===== src/rtl/replay_bar_ctrl.sv =====
// replay_bar_ctrl
//   Sequencer for the game-over "REPLAY?" screen. A game_over pulse opens the
//   screen; once the confirm button has been released the four-segment bar
//   fills one segment every SEG_FRAMES frame ticks. A button press while the
//   bar fills issues replay_req. A bar that has stayed full for one more
//   segment period issues exit_req.
//
//   Optional feature macro: REPLAY_BLINK_EN
//     When defined, the "REPLAY?" text blinks while the bar fills. It toggles
//     every BLINK_FRAMES ticks. When undefined, text_visible is constant 1.
//
// Parameters
//   SEG_FRAMES    frame ticks per bar segment (>= 1)
//   BLINK_FRAMES  frame ticks per text blink half-period (>= 1)
//
// Ports
//   clk            system clock
//   rst            synchronous active-high reset
//   frame_tick     one-cycle pulse per display frame
//   game_over      one-cycle pulse from the game FSM
//   btn_confirm    debounced confirm button level
//   screen_active  replay screen shown (ARM, COUNT, EXPIRE)
//   segs_lit       lit bar segments, 0..4
//   text_visible   "REPLAY?" text enable
//   replay_req     one-cycle pulse: restart the game
//   exit_req       one-cycle pulse: return to the menu
module replay_bar_ctrl #(
    parameter int SEG_FRAMES   = 30,
    parameter int BLINK_FRAMES = 15
) (
    input  logic       clk,
    input  logic       rst,
    input  logic       frame_tick,
    input  logic       game_over,
    input  logic       btn_confirm,
    output logic       screen_active,
    output logic [2:0] segs_lit,
    output logic       text_visible,
    output logic       replay_req,
    output logic       exit_req
);

    if (SEG_FRAMES < 1) begin : g_bad_seg_frames
        $error("replay_bar_ctrl: SEG_FRAMES must be at least 1");
    end
    if (BLINK_FRAMES < 1) begin : g_bad_blink_frames
        $error("replay_bar_ctrl: BLINK_FRAMES must be at least 1");
    end

    typedef enum logic [1:0] {
        IDLE,
        ARM,
        COUNT,
        EXPIRE
    } state_t;

    localparam int            FW       = $clog2(SEG_FRAMES + 1);
    localparam logic [FW-1:0] SEG_LAST = FW'(SEG_FRAMES - 1);

    state_t        state, state_nxt;
    logic          btn_q;
    logic          rise;
    logic [FW-1:0] frame_cnt, frame_cnt_nxt;
    logic [2:0]    segs_nxt;
    logic          replay_nxt, exit_nxt;

    assign rise = btn_confirm & ~btn_q;

    // NOTE: every variable gets a default before the case so that no path
    // leaves it unassigned. This keeps the block purely combinational.
    always_comb begin
        state_nxt     = state;
        frame_cnt_nxt = frame_cnt;
        segs_nxt      = segs_lit;
        replay_nxt    = 1'b0;
        exit_nxt      = 1'b0;
        case (state)
            IDLE: begin
                segs_nxt = 3'd0;
                if (game_over) begin
                    state_nxt     = ARM;
                    frame_cnt_nxt = '0;
                end
            end
            ARM: begin
                // A button held over from gameplay must first be released.
                if (frame_tick && !btn_confirm) begin
                    state_nxt = COUNT;
                end
            end
            COUNT: begin
                // A confirm takes priority over an expiring tick in the same cycle.
                if (rise) begin
                    state_nxt  = IDLE;
                    replay_nxt = 1'b1;
                    segs_nxt   = 3'd0;
                end else if (frame_tick) begin
                    if (frame_cnt == SEG_LAST) begin
                        frame_cnt_nxt = '0;
                        // A full bar stays on screen for one more period before expiry.
                        if (segs_lit == 3'd4) begin
                            state_nxt = EXPIRE;
                            exit_nxt  = 1'b1;
                        end else begin
                            segs_nxt = segs_lit + 3'd1;
                        end
                    end else begin
                        frame_cnt_nxt = frame_cnt + FW'(1);
                    end
                end
            end
            EXPIRE: begin
                state_nxt = IDLE;
                segs_nxt  = 3'd0;
            end
            default: begin
                state_nxt = IDLE;
                segs_nxt  = 3'd0;
            end
        endcase
    end

    // NOTE: sequential state uses non-blocking assignments. Every register
    // then samples the pre-edge values of the other registers.
    always_ff @(posedge clk) begin
        if (rst) begin
            state         <= IDLE;
            // NOTE: btn_q resets high. A button held through reset then never looks like a rise.
            btn_q         <= 1'b1;
            frame_cnt     <= '0;
            segs_lit      <= 3'd0;
            screen_active <= 1'b0;
            replay_req    <= 1'b0;
            exit_req      <= 1'b0;
        end else begin
            state         <= state_nxt;
            btn_q         <= btn_confirm;
            frame_cnt     <= frame_cnt_nxt;
            segs_lit      <= segs_nxt;
            screen_active <= (state_nxt != IDLE);
            replay_req    <= replay_nxt;
            exit_req      <= exit_nxt;
        end
    end

`ifdef REPLAY_BLINK_EN
    localparam int            BW         = $clog2(BLINK_FRAMES + 1);
    localparam logic [BW-1:0] BLINK_LAST = BW'(BLINK_FRAMES - 1);

    logic [BW-1:0] blink_cnt;

    always_ff @(posedge clk) begin
        if (rst) begin
            blink_cnt    <= '0;
            text_visible <= 1'b1;
        end else begin
            // The text is forced back on whenever the bar is not filling next cycle.
            if (state_nxt != COUNT) begin
                text_visible <= 1'b1;
            end
            if (state == IDLE && game_over) begin
                blink_cnt <= '0;
            end else if (state == COUNT && state_nxt == COUNT && frame_tick) begin
                if (blink_cnt == BLINK_LAST) begin
                    blink_cnt    <= '0;
                    text_visible <= ~text_visible;
                end else begin
                    blink_cnt <= blink_cnt + BW'(1);
                end
            end
        end
    end
`else
    assign text_visible = 1'b1;
`endif

endmodule


===== config.mk =====
export PLATFORM = ihp-sg13g2
export DESIGN_NAME = replay_bar_ctrl
export DESIGN_NICKNAME = d
export VERILOG_FILES = /design/src/rtl/replay_bar_ctrl.sv
export SDC_FILE = /design/constraint.sdc
export NUM_CORES = 1
export LEC_CHECK = 0
export BUFFER_PORTS_ARGS = -buffer_cell sg13g2_buf_2
export CORE_AREA = 22 22 85 88
export CTS_CLUSTER_SIZE = 6
export DETAILED_ROUTE_END_ITERATION = 10
export DIE_AREA = 0 0 107 110
export PLACE_DENSITY = 0.57
export SYNTH_ARGS = -nofsm -noshare
export SYNTH_HDL_FRONTEND = slang
export SYNTH_SLANG_ARGS = --single-unit

===== constraint.sdc =====
create_clock -name clk -period 0.9 [get_ports clk]
set_clock_uncertainty 0.1 [all_clocks]
set_input_delay 0.27 -clock clk [delete_from_list [all_inputs] [get_ports clk]]
set_output_delay 0.27 -clock clk [all_outputs]
set_load 0.02 [all_outputs]

==> results.json, run 1 <==
{
  "r2r_start": "frame_cnt[0]",
  "syn_area_per_cell_um2": 15.5,
  "nNetsFinal": 155,
  "grt_pass1_wl_mm": 4.59,
  "drv_cap": 0,
  "worstPathArrival_ns": 0.96,
  "fin_tns_setup_ns": -0.628,
  "die_x_um": 107,
  "drt_wl_total_mm": 2.90,
  "yosysTopAreaCell": "dfrbpq_1",
  "clock_power_share_pct": 18.0,
  "internal_power_mw": 0.968,
  "antenna_found_initial": 0,
  "drt_iter0_drc": 105,
  "worstMarginPinSlew_ns": 0.149,
  "seq_area_frac_synth_pct": 46.7,
  "gp_congestion": 0.468,
  "vias_per_cell": 5.48,
  "cts_sinks": 14,
  "p_leak_nw": 133,
  "numCtsBuffers": 3,
  "startpoint_type": "register",
  "yosysWarnings": 1,
  "crit_required_ns": 0.87,
  "cts_tree": "done",
  "clk_path_buf_depth": 2,
  "synth_cells": 95,
  "setup_slack_ns": -0.0956,
  "fp.dieArea_um2": 11800,
  "drc": 0,
  "cts_root_buf": "buf_2",
  "min_period_ns": 0.996,
  "slew-limit-headroom_pct": 94.1,
  "grt_overflow": 0,
  "drv_fanout": 0,
  "numPortBuffers": 10,
  "grt_pass1_vias": 769,
  "report.final.slew_viol_count": 0,
  "hp-class": "in -> reg",
  "combPwrFrac_pct": 9.3,
  "syn_area_um2": 1470,
  "crit_path_start": "frame_cnt[0]",
  "grtUsageTotal_pct": 3.58,
  "ys_seq_elements": 14,
  "hpwl_mm": 2.28,
  "antenna_left": 0,
  "clk_pin_slew_worst_paths_ns": 0.08,
  "outcome": "complete, but fails checks",
  "power_density_nw_per_um2": 558,
  "h-tree-depth": 1,
  "taps": 0,
  "r2r_end": "state[0]",
  "power_frac_seq_pct": 72.8,
  "critPathMaxFanout": 4,
  "synth_top_area_share_pct": 46.7,
  "swShare_pct": 16.6,
  "coreArea_um2": 4040,
  "fin_crit_sh_pct": 111,
  "holdWs_ns": 0.221,
  "fmax_ghz": 1.00,
  "wl_per_cell_um": 19.4,
  "synth_area_leaders": "dfrbpq_1 47%, nand2_1 6.9%, nand3_1 5.6%, a21oi_1 4.3%, a221oi_1 4.0%",
  "finalSetupViolations": 11,
  "r2r_cells": 5,
  "drive_gt1_share_pct": 31.5,
  "r2r_setup_slack_ns": -0.1,
  "ir_drop_uv": 3260,
  "dr.pass1.iters": 4,
  "crit_end": "state[0]",
  "vias": 817,
  "violations": "setup timing",
  "crit_type": "reg -> reg",
  "grt_start_max_net_pins": 9,
  "finalHoldViolCount": 0,
  "die_y_um": 110,
  "p_switching_mw": 0.192,
  "io_pins": 12,
  "insertion_delay_ns": 0.18,
  "area_growth_pct": 41.5,
  "diodes": 0,
  "row_count": 17,
  "ys_types": 26,
  "initial_core_util_pct": 36.3,
  "postCtsHoldBufs": 0,
  "endpoint_kind": "register",
  "grt_setup_unrepaired": "true"
}
==> routing by layer <==
metal | vias up | GRT usage (%) | wire (um)
Metal5 | - | 0 | 0
Metal4 | 0 | 0 | 85
Metal3 | 20 | 5.13 | 1230
Metal2 | 353 | 9.68 | 1580
Metal1 | 444 | - | -
==> per-stage QoR <==
step                      setup WS, ns  power, mW  area (um2)  std cells  utilization (%)
after floorplan                -0.0614      0.922        1600        109                -
after global placement          -0.184      0.959        1850        138             45.9
after detailed placement        -0.197      0.959        1850        138             45.9
after CTS                      -0.0941       1.16        2020        146             49.9
after global routing            -0.175       1.20        2080        149             51.4
final                          -0.0956       1.16        2080        149             51.4
==> critical path: stages (launching register included) <==
cell and delay (ns):
dfrbpq_2 0.21, nor2b_2 0.13, nand4_1 0.10, buf_2 0.11
nor4_2 0.12, a21o_1 0.11
==> cells in the final DEF (no fill, tap or decap), types with 3 or more instances in the layout <==
master and instances:
buf_2 18, buf_1 18, tiehi 15, nand2_1 11
nand3_1 9, dfrbpq_1 9, buf_8 7, inv_1 6
o21ai_1 6, dfrbpq_2 5, and2_1 4, a221oi_1 4
nand4_1 4, a21oi_1 4, nor2b_2 3, nand2_2 3
a21oi_2 3
==> logic make-up after synthesis <==
logic type | Yosys count | share of synthesized area (%)
AND/OR/NAND/NOR | 47 | 30.2
other | 1 | 0.494
flip-flops | 14 | 46.7
multiplexers | 3 | 3.83
AO/OA/AOI/OAI | 20 | 14.5
buffers and inverters | 10 | 4.33
==> state kept, by name (all words and copies together) (netlist names) <==
name,count
replay_req,1
frame_cnt,5
state,2
screen_active,1
exit_req,1
btn_q,1
segs_lit,3
==> repair_timing <==
item,in CTS,in global routing
setup buffers,4,3
hold endpoints to repair,0,0
setup endpoints to repair,14,15
resized for setup,15,9
pin swaps,7,9
==> cells in the mapped netlist (all sizes together) <==
master	n
and2	5
inv	6
a21o	2
nor4	2
nor2b	4
nand3b	1
nor3	3
or2	1
dfrbpq	14
mux2	3
o21ai	6
nand3	9
and4	1
buf	4
tiehi	1
a21oi	7
nand2	14
a221oi	4
nand4	4
and3	1
nand2b	2
a22oi	1
==> power by group through the flow <==
| stage | logic (mW) | registers [mW] | clock network (mW) |
|---|---|---|---|
| floorplan | 0.0557 | 0.866 | 0 |
| global placement | 0.0963 | 0.863 | 0 |
| detailed placement | 0.0963 | 0.863 | 0 |
| CTS | 0.101 | 0.842 | 0.217 |
| global route | 0.120 | 0.841 | 0.238 |
| finish | 0.108 | 0.844 | 0.208 |
==> area by class of cell <==
cell class	instances	area, um2
clock buffer	4	34.5
timing repair buffer	40	439
tie	15	109
fill	241	1960
multi-input combinational	70	767
sequential	14	695
inverter	6	32.7
==> worst min-delay path by stage <==
stage / startpoint / endpoint / slack (ns) / cells past startpoint
after floorplan: frame_cnt[3] / frame_cnt[3] / 0.20 / 2
after global placement: segs_lit[1] / exit_req / 0.26 / 2
after detailed placement: segs_lit[2] / exit_req / 0.26 / 2
after CTS: rst / exit_req / 0.22 / 4
after global routing: btn_confirm / replay_req / 0.24 / 4
final: rst / exit_req / 0.22 / 4
Note: power is estimated with default switching activity, not from simulation.
==> run 2, diff against run 1 <==
--- a/config.mk
+++ b/config.mk
@@ -11,6 +11,7 @@
 export DETAILED_ROUTE_END_ITERATION = 10
 export DIE_AREA = 0 0 107 110
 export PLACE_DENSITY = 0.57
+export RECOVER_POWER = 50
 export SYNTH_ARGS = -nofsm -noshare
 export SYNTH_HDL_FRONTEND = slang
 export SYNTH_SLANG_ARGS = --single-unit
==> results.json, run 2 (synthesis results as in run 1) <==
{
  "outcome": "complete, but fails checks",
  "violations": "setup timing",
  "postCtsHoldBufs": 0,
  "nNetsFinal": 155,
  "cts_root_buf": "buf_2",
  "final_cells": 149,
  "largest_register_ffs": 5,
  "dr.pass1.iters": 4,
  "grtUsagemetal2_pct": 9.68,
  "drt_iter0_drc": 81,
  "coreArea_um2": 4040,
  "slew-limit-headroom_pct": 93.1,
  "ir_drop_uv": 3260,
  "diodes": 0,
  "drc": 0,
  "grtUsageTotal_pct": 3.58,
  "setup_slack_ns": -0.0955,
  "report.final.slew_viol_count": 0,
  "worstPathArrival_ns": 0.96,
  "cts_tree": "done",
  "clk_path_buf_depth": 2,
  "grt_pass1_wl_mm": 4.59,
  "initial_core_util_pct": 36.3,
  "r2r_start": "frame_cnt[0]",
  "io_pins": 12,
  "gp_congestion": 0.468,
  "final_util_pct": 51.4,
  "p_leak_nw": 133,
  "row_count": 17,
  "metal4WireLength_um": 92,
  "grt_overflow": 0,
  "worstMarginPinSlew_ns": 0.174,
  "clk_pin_slew_worst_paths_ns": 0.08,
  "fp.dieArea_um2": 11800,
  "drv_fanout": 0,
  "antenna_left": 0,
  "antenna_found_initial": 0,
  "die_y_um": 110,
  "drive_gt1_share_pct": 30.9,
  "hpwl_mm": 2.28,
  "cts_sinks": 14,
  "crit_path_start": "frame_cnt[0]",
  "area_growth_pct": 41.4,
  "top_regs": "frame_cnt x5, segs_lit x3, state x2",
  "finalSetupViolations": 11,
  "crit_type": "reg -> reg",
  "hp-class": "in -> reg",
  "final_common_cell": "buf_1",
  "vias_per_cell": 5.43,
  "drv_cap": 0,
  "numPortBuffers": 10,
  "endpoint_kind": "register",
  "dp_cells": 138,
  "die_x_um": 107,
  "vias": 809,
  "min_period_ns": 0.995,
  "startpoint_type": "register",
  "taps": 0,
  "metal3_usage_pct": 5.13,
  "h-tree-depth": 1,
  "route.metal3.wl_mm": 1.22,
  "fin_crit_sh_pct": 111,
  "top_usage_layer": "Metal2",
  "grt_setup_unrepaired": "true",
  "critPathMaxFanout": 4,
  "grt_pass1_vias": 769,
  "grt_start_max_net_pins": 9,
  "p_switching_mw": 0.191,
  "swShare_pct": 16.5,
  "drt_wl_total_mm": 2.91,
  "crit_required_ns": 0.86,
  "dpl_worst_slack_ns": -0.197,
  "clock_power_share_pct": 17.9,
  "fmax_ghz": 1.00,
  "power_density_nw_per_um2": 558,
  "hp-start": "rst",
  "grt_use_metal4_pct": 0,
  "numCtsBuffers": 3,
  "p_total_mw": 1.16,
  "drt-metal2-wl_mm": 1.59,
  "wl_per_cell_um": 19.5,
  "insertion_delay_ns": 0.18,
  "regMostFlops": "frame_cnt",
  "layout_common_cells": "19 x buf_1, 17 x buf_2, 15 x tiehi",
  "combPwrFrac_pct": 9.2,
  "power_frac_seq_pct": 72.9,
  "internal_power_mw": 0.967,
  "finalHoldViolCount": 0
}
==> run 2: what timing repair did <==
action                     CTS  global route
setup buffers                4             3
pin swaps                    7             9
resized for setup           15             9
setup endpoints to repair   14            15
==> run 2: area by class of cell <==
cell class,count,area (um2)
clock buffer,4,34.5
fill,242,1970
inverter,6,32.7
multi-input combinational,70,767
sequential,14,695
tie,15,109
timing repair buffer,40,437
==> run 2: power by group through the flow <==
stage | clock, mW | sequential [mW] | combinational [mW]
2_1_floorplan | 0 | 0.866 | 0.0557
3_3_place_gp | 0 | 0.863 | 0.0963
3_5_place_dp | 0 | 0.863 | 0.0963
4_1_cts | 0.217 | 0.842 | 0.101
5_1_grt | 0.238 | 0.841 | 0.119
6_report | 0.207 | 0.844 | 0.107
==> run 2: per-stage QoR <==
stage	TNS, ns	hold WS (ns)	instance area (um2)
after floorplan	-0.267	0.200	1600
after CTS	-0.583	0.220	2020
after detailed placement	-1.74	0.263	1850
final	-0.617	0.221	2080
after global placement	-1.71	0.261	1850
after global routing	-1.25	0.244	2080
==> run 2: path summary, 6_finish.rpt <==
check,to,slack (ns),cells after the start
hold / removal,exit_req,0.22,4
setup reg to reg,state[0],-0.1,5
setup / recovery,state[0],-0.1,5
hold reg to reg,exit_req,0.28,2
==> run 2: critical path, stage by stage (launching register included) <==
cell      delay, ns
dfrbpq_2       0.21
nor2b_2        0.13
nand4_1        0.10
buf_2          0.11
nor4_2         0.12
a21o_1         0.11
==> run 2: metal layers <==
layer	up-vias	part of all wire [%]
Metal3	15	42
Metal4	0	3.2
Metal2	350	55
Metal5	-	0
Metal1	444	-
==> run 3, diff against run 2 <==
--- a/config.mk
+++ b/config.mk
@@ -5,13 +5,14 @@
 export SDC_FILE = /design/constraint.sdc
 export NUM_CORES = 1
 export LEC_CHECK = 0
-export BUFFER_PORTS_ARGS = -buffer_cell sg13g2_buf_2
+export BUFFER_PORTS_ARGS = -buffer_cell sg13g2_buf_4
 export CORE_AREA = 22 22 85 88
 export CTS_CLUSTER_SIZE = 6
 export DETAILED_ROUTE_END_ITERATION = 10
 export DIE_AREA = 0 0 107 110
 export PLACE_DENSITY = 0.57
 export RECOVER_POWER = 50
+export SLEW_MARGIN = 20
 export SYNTH_ARGS = -nofsm -noshare
 export SYNTH_HDL_FRONTEND = slang
 export SYNTH_SLANG_ARGS = --single-unit
==> results.json, run 3 (synthesis results as in run 1) <==
{
  "coreArea_um2": 4040,
  "crit_family": "simple AND/OR/NAND/NOR gates",
  "grtUsageTotal_pct": 3.67,
  "drt_wl_total_mm": 3.06,
  "outcome": "complete, but fails checks",
  "grt_setup_unrepaired": "true",
  "slowest_stage": "dfrbpq_2",
  "numPortBuffers": 10,
  "vias": 833,
  "ir_drop_uv": 2460,
  "drv_fanout": 0,
  "route.metal3.wl_mm": 1.28,
  "violations": "setup timing",
  "cts_tree": "done",
  "diodes": 0,
  "fin_tns_setup_ns": -0.937,
  "grt_overflow": 0,
  "area_growth_pct": 48.9,
  "final_common_cell": "buf_1",
  "fin_crit_sh_pct": 116,
  "dr.pass1.iters": 4,
  "cts_root_buf": "buf_2",
  "slew-limit-headroom_pct": 92.1,
  "cts_sinks": 14,
  "grt_pass1_vias": 789,
  "endpoint_kind": "register",
  "dp_cells": 142,
  "metal4WireLength_um": 80,
  "crit_chain": "nor2b_2 -> buf_1 -> nand3_1 -> buf_4 -> a221oi_1 -> o21ai_1",
  "postCtsHoldBufs": 0,
  "row_count": 17,
  "drt_iter0_drc": 40,
  "worstPathArrival_ns": 1.02,
  "worstMarginPinSlew_ns": 0.198,
  "fillCellCount": 253,
  "power_density_nw_per_um2": 534,
  "fp.dieArea_um2": 11800,
  "clk_path_buf_depth": 2,
  "drv_cap": 0,
  "wl_per_cell_um": 19.2,
  "grt_start_max_net_pins": 9,
  "grt_pass1_wl_mm": 4.69,
  "nNetsFinal": 166,
  "insertion_delay_ns": 0.18,
  "taps": 0,
  "largest_register_ffs": 5,
  "cpPeakStageDelay_ns": 0.21,
  "initial_core_util_pct": 36.3,
  "final_cells": 160,
  "layout_common_cells": "26 x buf_1, 15 x tiehi, 14 x buf_2",
  "drive_gt1_share_pct": 31.3,
  "io_pins": 12,
  "gp_congestion": 0.467,
  "finalHoldViolCount": 0,
  "hpwl_mm": 2.31,
  "top_regs": "frame_cnt x5, segs_lit x3, state x2",
  "antenna_found_initial": 0,
  "final_util_pct": 54.1,
  "critPathMaxFanout": 4,
  "min_period_ns": 1.05,
  "die_x_um": 107,
  "hp-class": "in -> reg",
  "finalSetupViolations": 11,
  "post_dp_cell_area_um2": 1930,
  "holdWs_ns": 0.254,
  "drc": 0,
  "cp_num_buf_inv": 2,
  "report.final.slew_viol_count": 0,
  "p_leak_nw": 124,
  "numCtsBuffers": 3,
  "antenna_left": 0,
  "regMostFlops": "frame_cnt",
  "h-tree-depth": 1,
  "startpoint_type": "register",
  "drt-metal2-wl_mm": 1.70,
  "fin_area_um2": 2190,
  "setup_slack_ns": -0.146,
  "crit_required_ns": 0.88,
  "die_y_um": 110,
  "vias_per_cell": 5.21,
  "crit_type": "reg -> reg",
  "clk_pin_slew_worst_paths_ns": 0.09,
  "fmax_ghz": 0.956
}
[run 3: final timing paths]
kind / end / slack [ns] / depth (start not counted) / start
worst max-delay path: frame_cnt[3] / -0.15 / 6 / frame_cnt[0]
worst min-delay path: replay_req / 0.25 / 4 / btn_confirm
worst max register to register: frame_cnt[3] / -0.15 / 6 / frame_cnt[0]
worst min register to register: replay_req / 0.30 / 2 / state[0]
[run 3: repair_timing]
action                     in CTS  in global routing
setup endpoints to repair      14                 15
pin swaps                       7                 16
gates resized for setup        11                 15
setup buffers                   6                  9
[run 3: where the power goes]
part	total, mW	internal, mW	switching [mW]
logic	0.115	0.0525	0.0621
registers	0.845	0.842	0.00302
clock network	0.209	0.0796	0.129
total	1.17	0.974	0.194
[run 3: tightest hold or removal path: stages]
cell,delay [ns]
buf_4,0.06
nand2b_2,0.05
buf_8,0.08
nor4_1,0.04
[run 3: cell type report]
| cell class | instances | area (um2) | area share [%] |
|---|---|---|---|
| repair buffers | 51 | 553 | 25.3 |
| inverters | 6 | 32.7 | 1.49 |
| flip-flops and latches | 14 | 695 | 31.8 |
| multi-input cells | 70 | 762 | 34.9 |
| clock buffers | 4 | 34.5 | 1.58 |
| tie cells | 15 | 109 | 4.98 |
[run 3: per-stage QoR]
| stage | power (mW) | worst slack (ns) |
|---|---|---|
| after floorplan | 0.922 | -0.0614 |
| after global placement | 0.963 | -0.183 |
| after detailed placement | 0.964 | -0.189 |
| after CTS | 1.17 | -0.107 |
| after global routing | 1.21 | -0.203 |
| final | 1.17 | -0.146 |
[run 3: per-layer routing]
layer	up-vias	GRT usage, %	share of wire (%)
Metal4	0	0	2.6
Metal1	464	-	-
Metal5	-	0	0
Metal2	356	9.64	56
Metal3	13	5.48	42
